--- src/rtl/clkdiv_display_compare.sv ---
// clkdiv_display_compare: square-wave divider, streaming fp32 argmax and HEX/LED display driver
module clkdiv_display_compare #(
   parameter int HALF_PERIOD = 25_000_000,
   parameter int IDX_W = 4
) (
   input  logic             clk,
   input  logic             reset_n,
   output logic             clk_out,
   input  logic             cmp_start,
   input  logic [31:0]      cmp_data,
   input  logic [IDX_W-1:0] cmp_index_in,
   output logic [IDX_W-1:0] cmp_index_out,
   output logic [31:0]      cmp_max,
   input  logic [7:0]       in1,
   input  logic [7:0]       in2,
   input  logic [7:0]       in3,
   input  logic [7:0]       in4,
   output logic [7:0]       seg1,
   output logic [7:0]       seg2,
   output logic [7:0]       seg3,
   output logic [7:0]       seg4,
   output logic [7:0]       seg5,
   output logic [7:0]       seg6,
   output logic [7:0]       ledr
);
   localparam int CW = HALF_PERIOD > 1 ? $clog2(HALF_PERIOD) : 1;
   localparam logic [CW-1:0] LAST = CW'(HALF_PERIOD - 1);
   localparam logic [7:0] HEX [16] = '{
      8'hC0, 8'hF9, 8'hA4, 8'hB0, 8'h99, 8'h92, 8'h82, 8'hF8,
      8'h80, 8'h90, 8'h88, 8'h83, 8'hC6, 8'hA1, 8'h86, 8'h8E
   };
   logic [CW-1:0] cnt;
   logic a_nan, b_nan, both_zero, gt;
   // Divider: wrap the counter every HALF_PERIOD cycles and toggle the output
   always_ff @(posedge clk or negedge reset_n)
      if (!reset_n) begin
         cnt <= '0;
         clk_out <= 1'b0;
      end else if (cnt == LAST) begin
         cnt <= '0;
         clk_out <= ~clk_out;
      end else
         cnt <= cnt + 1'b1;
   // Strict fp32 greater-than of the incoming score against the running max; NaN never wins
   always_comb begin
      a_nan = &cmp_data[30:23] && |cmp_data[22:0];
      b_nan = &cmp_max[30:23] && |cmp_max[22:0];
      both_zero = ~|cmp_data[30:0] && ~|cmp_max[30:0];
      gt = (a_nan || b_nan) ? 1'b0 :
           (cmp_data[31] != cmp_max[31]) ? (!cmp_data[31] && !both_zero) :
           !cmp_data[31] ? (cmp_data[30:0] > cmp_max[30:0]) :
           (cmp_data[30:0] < cmp_max[30:0]);
   end
   // Comparator: index 0 reloads unconditionally, later indices replace only a strictly smaller max
   always_ff @(posedge clk or negedge reset_n)
      if (!reset_n) begin
         cmp_max <= 32'hFF80_0000;
         cmp_index_out <= '0;
      end else if (cmp_start && (cmp_index_in == '0 || gt)) begin
         cmp_max <= cmp_data;
         cmp_index_out <= cmp_index_in;
      end
   // Display: register the active-low digit patterns and the LED bar
   always_ff @(posedge clk or negedge reset_n)
      if (!reset_n) begin
         seg1 <= 8'hFF;
         seg2 <= 8'hFF;
         seg3 <= 8'hFF;
         seg4 <= 8'hFF;
         seg5 <= 8'hFF;
         seg6 <= 8'hFF;
         ledr <= 8'h00;
      end else begin
         seg1 <= HEX[in1[3:0]];
         seg2 <= HEX[in1[7:4]];
         seg3 <= HEX[in2[3:0]];
         seg4 <= HEX[in2[7:4]];
         seg5 <= HEX[in3[3:0]];
         seg6 <= HEX[in3[7:4]];
         ledr <= in4;
      end
endmodule

--- config.mk ---
export PLATFORM = asap7
export DESIGN_NAME = clkdiv_display_compare
export DESIGN_NICKNAME = d
export VERILOG_FILES = /design/src/rtl/clkdiv_display_compare.sv
export SDC_FILE = /design/constraint.sdc
export NUM_CORES = 1
export LEC_CHECK = 0
export BUFFER_PORTS_ARGS = -buffer_cell BUFx2_ASAP7_75t_R
export CORE_UTILIZATION = 51
export CORNER = TC
export CTS_CLUSTER_SIZE = 24
export DETAILED_ROUTE_END_ITERATION = 8
export GPL_ROUTABILITY_DRIVEN = 0
export PLACE_DENSITY = 0.86
export REMOVE_ABC_BUFFERS = 1
export SYNTH_ARGS = -nofsm -noshare
export SYNTH_HDL_FRONTEND = slang
export SYNTH_SLANG_ARGS = --single-unit
--- constraint.sdc ---
# times in ps, capacitances in fF
create_clock -name clk -period 415 [get_ports clk]
set_clock_uncertainty 20 [all_clocks]
set_input_delay 20.75 -clock clk [delete_from_list [all_inputs] [get_ports clk]]
set_output_delay 20.75 -clock clk [all_outputs]
set_load 1 [all_outputs]
==> results of run 1 <==
## cells by family after synthesis
logic type | after synthesis | share of synthesized area, %
AND/OR/NAND/NOR | 202 | 19.1
buffers and inverters | 179 | 9.16
AO/OA/AOI/OAI | 172 | 20.7
flip-flops | 112 | 43.2
XOR/XNOR | 41 | 6.71
adder cells (fa/ha/maj) | 8 | 1.07
other | 1 | 0.0445
## final cells by class
cell class	instances	area (um2)	share of cell area, %
multi-input combinational	423	47.5	34.2
inverter	139	6.08	4.38
clock inverter	6	0.816	0.588
sequential	112	42.5	30.6
tie	118	5.16	3.72
clock buffer	10	1.12	0.809
timing repair buffer	439	32.7	23.6
tap	102	2.97	2.14
## critical path, cell delays in order, from the launching register on
cell	delay (ps)
DFFASRHQNx1	67
OR5x1	55
OR5x1	45
BUFx3	24
OR4x1	42
OR3x1	35
OR3x1	34
BUFx3	23
XOR2x2	32
AND2x2	19
## metrics by stage
stage / hold WS (ps) / TNS, ps / setup WS, ps / instance area, um2
floorplan: -25.9 / -1112 / -48.3 / 100
global placement: 6.15 / 0 / 5.07 / 117
detailed placement: 6.21 / -0.858 / -0.858 / 117
CTS: -15.3 / 0 / 2.34 / 136
global route: 1.12 / -13.8 / -4.51 / 139
finish: 3.16 / 0 / 1.74 / 139
## cell usage after synthesis (all sizes together), types with 2 or more instances
cell and count:
NOR2 4, OA21 26, OAI22 15, OAI21 13, AND3 27, AO22 44
MAJ 8, AND5 7, BUF 40, NAND2 26, OR4 14, XOR2 30
AO21 37, OR5 6, XNOR2 11, OA211 12, NAND3 2, AND2 64
INV 139, OR3 19, OR2 12, AO32 7, DFFASRHQN 112, AO221 4
AOI21 4, AND4 20, AOI22 6
## repair_timing
item                       4_1_cts  5_1_grt
resized for setup                0        7
setup buffers                    4        4
setup endpoints to repair        3       28
hold endpoints to repair       127       27
gates cloned                     0        1
pin swaps                        4        7
hold buffers                   222       27
## layer usage
metal,wire (um),share of wire [%]
M2,749,30
M3,1350,54
M4,286,11
M5,125,5.0
M6,0,0
M7,0,0
## sequential cells by signal, summed over array words and instances (netlist names)
register,flops
ledr,8
clk_out,1
seg5,7
cnt,25
cmp_max,32
seg4,7
seg3,7
cmp_index_out,4
seg1,7
seg2,7
seg6,7
## worst min path at each step
stage                       from           to  slack, ps  cells after the start
finish                    in1[6]      seg2[4]          3                      5
global route        cmp_data[19]  cmp_max[19]          1                      5
CTS                  cmp_data[8]   cmp_max[8]        -15                      4
detailed placement        in4[6]      ledr[6]          6                      1
global placement          in4[6]      ledr[6]          6                      1
floorplan                reset_n  cmp_max[23]        -26                      0
## power by group through the flow
stage | Clock, uW | Sequential [uW] | Combinational, uW
6_report | 174 | 390 | 567
5_1_grt | 184 | 394 | 592
4_1_cts | 175 | 388 | 541
3_5_place_dp | 0 | 396 | 497
3_3_place_gp | 0 | 394 | 491
2_1_floorplan | 0 | 391 | 336
## placed cells by master (no fill, tap or decap), types with 6 or more instances in the layout
master / count
BUFx4: 10
AND3x1: 27
OR5x1: 6
OR3x1: 19
AO32x1: 7
OA21x2: 26
OAI21x1: 13
AOI22x1: 6
NAND2x1: 26
BUFx3: 28
OAI22x1: 15
TIEHIx1: 118
MAJx2: 8
DFFASRHQNx1: 112
INVx1: 139
AO21x1: 37
AND4x1: 20
OA211x2: 12
OR2x2: 12
XNOR2x2: 10
AND2x2: 64
BUFx2: 406
XOR2x2: 30
OR4x1: 14
AO22x1: 41
==> reports/results.txt, run 1 <==
status - finished clean
first-pass GRT wire length - 3840 um
pwr dens - 8150 nW/um2
clock latency on the worst-skew pair - 69 ps
P_sw - 424 uW
setup violation total in the final timing report - 0
CTS Buf Count - 9
largest net degree at the start of global routing - 42
Max Fanout on Critical Path - 3
Top Ports - 164
DRC - 0
crit path capture - cnt[16]
Least-Margin Pin Slew - 236 ps
core area - 190 um2
Yosys Warn Count - 1
Mapped Cells - 715
Period minus WS final - 413 ps
antenna cell count - 0
Lkg Pwr - 0.0981 uW
max-cap viol count - 0
Tot Pwr - 1130 uW
IO buf count - 157
kind of critical path - reg -> reg
Total Die Area - 252 um2
Die Y - 15.9 um
Hold Path Class - in -> reg
total routed wirelength - 2510 um
M3 GRT Util - 25.8%
Final Core Density - 72.9%
drt pass-1 iters - 4
asr flop ratio synth - 100%
RSZ-0062 raised after global routing - true
Gate power share - 50.2%
CTS tree - done
worst r2r src - cnt[1]
CP required - 447 ps
Final #Nets - 1,313
mapped cell area - 98.3 um2
reg2reg setup slack - 2 ps
post-synth top area share - 43.2%
Avg WL per Cell - 1.86 um
Tcrit/Tclk final - 99.6%
antenna-violating nets left - 0
Yosys cell types - 34
DR vias - 8,999
DRT iter0 DRCs - 149
CTS max path bufs - 2
share of cells above drive strength 1 - 50.4%
GRT busiest layer - M3
Reg2Reg Depth - 9
starting density of the core - 51.6%
GR Util M2 - 23.9%
Fill cells - 848
CTS root buffer - BUFx4
Crit. Startpoint - cnt[1]
Die Width - 15.9 um
Post-Layout Cell Count - 1,349
crit end category - register
f_max - 2420 MHz
post-synth top area cell - DFFASRHQNx1
GRT Util Overall - 11.7%
top post-synthesis cells by area - DFFASRHQNx1 43%, INVx1 6.2%, AO22x1 5.9%
Arr. time, crit path - 446 ps
terminus of the critical flop-to-flop path - cnt[16]
Reg power frac - 34.5%
H-tree Lvls - 3
Clk pin slew, worst setup/hold paths - 35 ps
Placed Cells - 1,075
Max transition margin - 26.3%
Syn Area/Cell - 0.137 um2
Seq/Total Area, Yosys - 43.2%
Switching Fraction - 37.5%
vias in the first global route - 8,172
DP HPWL - 1550 um
final hold violations - 0
Yosys reg bits - 112
peak supply drop - 0.00339 V
startpoint types - register
Max Slew Vio Count - 0
area grow syn2layout - 41.3%
Site Rows - 51
GR Util M4 - 2.98%
gr ovfl total - 0
vias per cell - 6.67
Internal - 707 uW
clock network fraction of total power - 15.4%
Main synth FF type - DFFASRHQNx1
# clock sinks - 112
Note: power is estimated with default switching activity, not from simulation.
==> run 2: changes to the inputs <==
==> constraint.sdc (replaced) <==
# times in ps, capacitances in fF
create_clock -name clk -period 345 [get_ports clk]
set_clock_uncertainty 20 [all_clocks]
set_input_delay 69 -clock clk [delete_from_list [all_inputs] [get_ports clk]]
set_output_delay 69 -clock clk [all_outputs]
set_load 1 [all_outputs]
==> run 2 against run 1 <==
Net effect: the flow now finishes with violations (setup timing); critical endpoint is now cnt[18]; sequential cell count unchanged; combinational power rose by 35%; highest routed layer unchanged; total power grew 27%; first-iteration DRC count up 1.3%.
==> reports/results.txt, run 2 (synthesis gave the netlist of run 1 again) <==
startpoint types - register (unchanged)
f_max - 2410 MHz (was 2420 MHz)
Top cell by count, worst path - OR3x1
Hold Path Class - in -> reg (unchanged)
CP Cell Sequence - OR5x1, OR5x1, BUFx3, OR4x1, OR3x1, OR3x1, OR3x1, NAND2x1, AND3x1 (was OR5x1, OR5x1, BUFx3, OR4x1, OR3x1, OR3x1, BUFx3, XOR2x2, AND2x2)
CTS max path bufs - 2 (unchanged)
total routed wirelength - 2200 um (was 2510 um)
WP buf/inv - 1 (was 2)
status - complete, but fails checks (was finished clean)
first-pass GRT wire length - 3430 um (was 3840 um)
Lkg Pwr - 0.0960 uW (was 0.0981 uW)
Site Rows - 51 (unchanged)
Tcrit/Tclk final - 120% (was 99.6%)
slowest stage delay, CP - 65 ps (was 67 ps)
Crit. Startpoint - cnt[4] (was cnt[1])
worst setup margin - -69.1 ps (was 1.74 ps)
hold wc startpoint - cmp_data[3] (was in1[6])
biggest regs - cmp_max: 32 flops, cnt: 25 flops, ledr: 8 flops (unchanged)
kind of critical path - reg -> reg (unchanged)
most common cell after layout, fill and taps aside - BUFx2 (unchanged)
Top Ports - 164 (unchanged)
Max Fanout on Critical Path - 2 (was 3)
CTS tree - done (unchanged)
Avg WL per Cell - 1.81 um (was 1.86 um)
vias in the first global route - 7,398 (was 8,172)
family with the most delay on the worst path - simple AND/OR/NAND/NOR gates (unchanged)
CTS Buf Count - 9 (unchanged)
max-cap viol count - 0 (unchanged)
worst r2r src - cnt[4] (was cnt[1])
IO buf count - 157 (unchanged)
Final #Nets - 1,179 (was 1,313)
CTS root buffer - BUFx4 (unchanged)
clock latency on the worst-skew pair - 71 ps (was 69 ps)
setup violation total in the final timing report - 47 (was 0)
DRT iter0 DRCs - 151 (was 149)
Max transition margin - 60.2% (was 26.3%)
# clock sinks - 112 (unchanged)
largest net degree at the start of global routing - 36 (was 42)
Total Neg Setup Slack - -2550 ps (was 0 ps)
Max Slew Vio Count - 0 (unchanged)
final hold violations - 0 (unchanged)
failing checks - setup timing
Hold WS - 3.56 ps (was 3.16 ps)
crit end category - register (unchanged)
drt pass-1 iters - 5 (was 4)
antenna-violating nets left - 0 (unchanged)
Die Width - 15.9 um (unchanged)
Reg with most FFs - cmp_max (unchanged)
DP HPWL - 1650 um (was 1550 um)
area grow syn2layout - 33.8% (was 41.3%)
Final Core Density - 69.0% (was 72.9%)
RSZ-0062 raised after global routing - true (unchanged)
fin area - 131 um2 (was 139 um2)
pwr dens - 11,000 nW/um2 (was 8150 nW/um2)
antenna cell count - 0 (unchanged)
max reg flops - 32 (unchanged)
core area - 190 um2 (unchanged)
most frequent cells in the layout - 201 x BUFx2, 139 x INVx1, 118 x TIEHIx1 (was 406 x BUFx2, 139 x INVx1, 118 x TIEHIx1)
reg2reg setup slack - -69 ps (was 2 ps)
DR vias - 8,041 (was 8,999)
Period minus WS final - 414 ps (was 413 ps)
Slowest-stage cell, CP - DFFASRHQNx1 (unchanged)
GRT Util Overall - 10.5% (was 11.7%)
H-tree Lvls - 3 (unchanged)
Placed Area - 122 um2 (was 117 um2)
DRC - 0 (unchanged)
peak supply drop - 0.00364 V (was 0.00339 V)
gr ovfl total - 0 (unchanged)
CP required - 377 ps (was 447 ps)
share of cells above drive strength 1 - 46.8% (was 50.4%)
Least-Margin Pin Slew - 127 ps (was 236 ps)
Die Y - 15.9 um (unchanged)
Clk pin slew, worst setup/hold paths - 32 ps (was 35 ps)
Arr. time, crit path - 446 ps (about the same)
Total Die Area - 252 um2 (unchanged)
starting density of the core - 51.6% (unchanged)
vias per cell - 6.62 (was 6.67)
==> run 2: cell count changes in the layout (fill, tap and decap cells not counted), sizes merged <==
cell	before	now
INV	144	142
BUF	449	316
CKINVDC	1	2
==> run 2: power by group <==
| part | switching (uW) | total (uW) | leakage (uW) | internal (uW) |
|---|---|---|---|---|
| logic | 321 | 766 | 0.0752 | 445 |
| clock network | 137 | 218 | 0.00235 | 81.4 |
| registers | 57.9 | 457 | 0.0185 | 399 |
| total | 516 | 1440 | 0.0960 | 926 |
==> run 2: timing repair <==
| action | 4_1_cts | 5_1_grt |
|---|---|---|
| hold endpoints to repair | 36 | 16 |
| setup buffers | 15 | 4 |
| setup endpoints to repair | 48 | 49 |
| resized for setup | 19 | 27 |
| pin swaps | 16 | 10 |
| hold buffers | 30 | 15 |
| gates cloned | 3 | 1 |
==> run 2: path summary, 6_finish.rpt <==
| path | end | cells after the start |
|---|---|---|
| max in group asynchronous | seg4[2] | 4 |
| max | cnt[18] | 9 |
| min reg2reg | cmp_index_out[2] | 2 |
| min | cmp_max[3] | 2 |
| min in group asynchronous | cnt[8] | 3 |
| max reg2reg | cnt[18] | 9 |
==> run 2: worst reg2reg max path, stage delays in order, from the launching register on <==
cell and delay (ps):
DFFASRHQNx1 65, OR5x1 55, OR5x1 47, BUFx3 24, OR4x1 39, OR3x1 35
OR3x1 36, OR3x1 38, NAND2x1 14, AND3x1 25
==> run 2: layout make-up <==
cell class              instances  area, um2
fillers                       918       58.9
multi-input cells             423       48.0
flip-flops and latches        112       42.5
repair buffers                305       24.6
inverters                     139       6.08
tie cells                     118       5.16
well taps                     102       2.97
clock buffers                  11       1.33
clock inverters                 5      0.904
==> run 2: through the flow <==
| step | worst slack [ps] | power [uW] | instances |
|---|---|---|---|
| after floorplan | -118 | 874 | 792 |
| after global placement | -78.2 | 1150 | 1132 |
| after CTS | -60.4 | 1410 | 1196 |
| after global routing | -77.8 | 1490 | 1215 |
| after detailed placement | -83.6 | 1150 | 1132 |
| final | -69.1 | 1440 | 1215 |
==> run 2: routing by layer <==
layer  part of all wire [%]  wire (um)  GRT usage [%]  vias to the layer above
M7                        0          0              0                        -
M6                        0          0              0                        0
M5                      6.3        139           4.34                        0
M4                       11        250           3.03                      125
M3                       50       1110           21.9                      556
M2                       32        705           22.3                     4286
M1                        -          -              -                     3074
==> run 3: changes to the inputs <==
Settings changed: CORE_UTILIZATION 51 to 56, PLACE_DENSITY 0.86 to 0.89.
Clock period 345 ps to 520 ps, I/O delays scaled along.
==> run 3 against run 2 <==
Net effect: the flow now finishes without violations; sequential power is 31% lower; hold slack improved by 7.1 ps; register-to-register slack improved by 99 ps; wire length down 12%; final area is 11% lower; critical path type unchanged; largest power group unchanged.
==> reports/results.txt, run 3 (synthesis gave the netlist of run 1 again) <==
P_sw - 304 uW (was 516 uW)
max-cap viol count - 0 (unchanged)
starting density of the core - 57.5% (was 51.6%)
drt pass-1 iters - 4 (was 5)
Setup Buffers After CTS - 0 (was 15)
DR WL M3 - 955 um (was 1110 um)
fin area - 117 um2 (was 131 um2)
CTS root buffer - BUFx4 (unchanged)
setup violation total in the final timing report - 0 (was 47)
M2 wire length - 642 um (was 705 um)
crit end category - register (unchanged)
Hold Path Class - in -> reg (unchanged)
core area - 171 um2 (was 190 um2)
Fill cells - 850 (was 918)
final hold violations - 0 (unchanged)
antenna cell count - 0 (unchanged)
Lkg Pwr - 0.0753 uW (was 0.0960 uW)
Die Width - 15.2 um (was 15.9 um)
Tcrit/Tclk final - 94.3% (was 120%)
Arr. time, crit path - 521 ps (was 446 ps)
DRT iter0 DRCs - 224 (was 151)
first-pass GRT wire length - 3160 um (was 3430 um)
Top Ports - 164 (unchanged)
CTS max path bufs - 2 (unchanged)
Final Core Density - 68.7% (was 69.0%)
Placed Area - 115 um2 (was 122 um2)
clock latency on the worst-skew pair - 68 ps (was 71 ps)
Site Rows - 48 (was 51)
DR vias - 7,402 (was 8,041)
Total Die Area - 232 um2 (was 252 um2)
H-tree Lvls - 3 (unchanged)
status - finished clean (was complete, but fails checks)
share of cells above drive strength 1 - 35.7% (was 46.8%)
IO buf count - 157 (unchanged)
number of cells on the worst hold path - 1 (was 2)
# clock sinks - 112 (unchanged)
biggest regs - cmp_max: 32 flops, cnt: 25 flops, ledr: 8 flops (unchanged)
Avg WL per Cell - 1.82 um (was 1.81 um)
DRC - 0 (unchanged)
CTS tree - done (unchanged)
Max transition margin - 31.6% (was 60.2%)
hold_buf cts - 0 (was 30)
pwr dens - 7130 nW/um2 (was 11,000 nW/um2)
RSZ-0062 raised after global routing - false (was true)
area grow syn2layout - 19.3% (was 33.8%)
Period minus WS final - 490 ps (was 414 ps)
Total Neg Setup Slack - 0 ps (was -2550 ps)
Least-Margin Pin Slew - 219 ps (was 127 ps)
most frequent cells in the layout - 157 x BUFx2, 139 x INVx1, 118 x TIEHIx1 (was 201 x BUFx2, 139 x INVx1, 118 x TIEHIx1)
Max Slew Vio Count - 0 (unchanged)
clock network fraction of total power - 16.7% (was 15.1%)
max reg flops - 32 (unchanged)
GRT Util Overall - 10.4% (was 10.5%)
Die Y - 15.2 um (was 15.9 um)
CP required - 551 ps (was 377 ps)
CTS Buf Count - 9 (unchanged)
Switching Fraction - 36.4% (was 35.8%)
DR WL M4 - 247 um (was 250 um)
vias per cell - 6.92 (was 6.62)
most common cell after layout, fill and taps aside - BUFx2 (unchanged)
gr ovfl total - 0 (unchanged)
Max Fanout on Critical Path - 5 (was 2)
Internal - 531 uW (was 926 uW)
Reg2Reg Depth - 8 (was 9)
startpoint types - register (unchanged)
CTS resizes - 0 (was 19)
largest net degree at the start of global routing - 69 (was 36)
Reg power frac - 37.9% (was 31.7%)
Final #Nets - 1,039 (was 1,179)
kind of critical path - reg -> reg (unchanged)
peak supply drop - 0.00286 V (was 0.00364 V)
antenna-violating nets left - 0 (unchanged)
Gate power share - 45.4% (was 53.2%)
vias in the first global route - 6,609 (was 7,398)
f_max - 2040 MHz (was 2410 MHz)
DP HPWL - 1520 um (was 1650 um)
Reg with most FFs - cmp_max (unchanged)
total routed wirelength - 1950 um (was 2200 um)
Clk pin slew, worst setup/hold paths - 32 ps (about the same)
==> run 3: power by group through the flow <==
stage	combinational (uW)	clock (uW)	sequential [uW]
finish	379	140	317
global route	398	149	320
CTS	380	142	315
detailed placement	379	0	322
global placement	374	0	321
floorplan	268	0	312
==> run 3: final timing paths <==
| check | to | from | slack [ps] |
|---|---|---|---|
| max | cnt[24] | cnt[0] | 30 |
| min | ledr[7] | in4[7] | 11 |
| max reg2reg | cnt[24] | cnt[0] | 30 |
| min reg2reg | cnt[0] | cnt[0] | 42 |
| max in group asynchronous | seg3[1] | reset_n | 289 |
| min in group asynchronous | cmp_max[8] | reset_n | 35 |
==> run 3: layout make-up <==
| cell class | count | area, um2 | share of cell area, % |
|---|---|---|---|
| Timing Repair Buffer | 165 | 12.2 | 10.4 |
| Clock buffer | 13 | 1.55 | 1.32 |
| Multi-Input combinational cell | 423 | 46.8 | 39.9 |
| Sequential cell | 112 | 42.5 | 36.2 |
| Inverter | 139 | 6.08 | 5.19 |
| Tie cell | 118 | 5.16 | 4.40 |
| Clock inverter | 3 | 0.277 | 0.236 |
| Tap cell | 96 | 2.80 | 2.39 |
==> run 3: per-layer routing <==
metal / up-vias / GRT usage, % / part of all wire, %
M1: 2794 / - / -
M3: 581 / 20.6 / 49
M6: 0 / 0 / 0
M2: 3922 / 23.7 / 33
M7: - / 0 / 0
M5: 0 / 3.38 / 5.3
M4: 105 / 3.16 / 13
==> run 3: stage by stage <==
step           std cells  hold WS (ps)  total power (uW)  setup WS (ps)
2_1_floorplan        792          37.2               580           46.0
3_3_place_gp        1053          38.5               696           46.3
3_5_place_dp        1053          40.9               700           39.1
4_1_cts             1069          9.27               838           30.8
5_1_grt             1069          4.72               867           17.7
6_report            1069          10.7               836           29.5
==> run 3: critical path, stage by stage, from the launching register on <==
cell         delay [ps]
DFFASRHQNx1          81
OR5x1                67
OR5x1                65
OR3x1                41
OR5x1                65
OR4x1                56
OR3x1                41
XNOR2x1              14
AND2x2               21
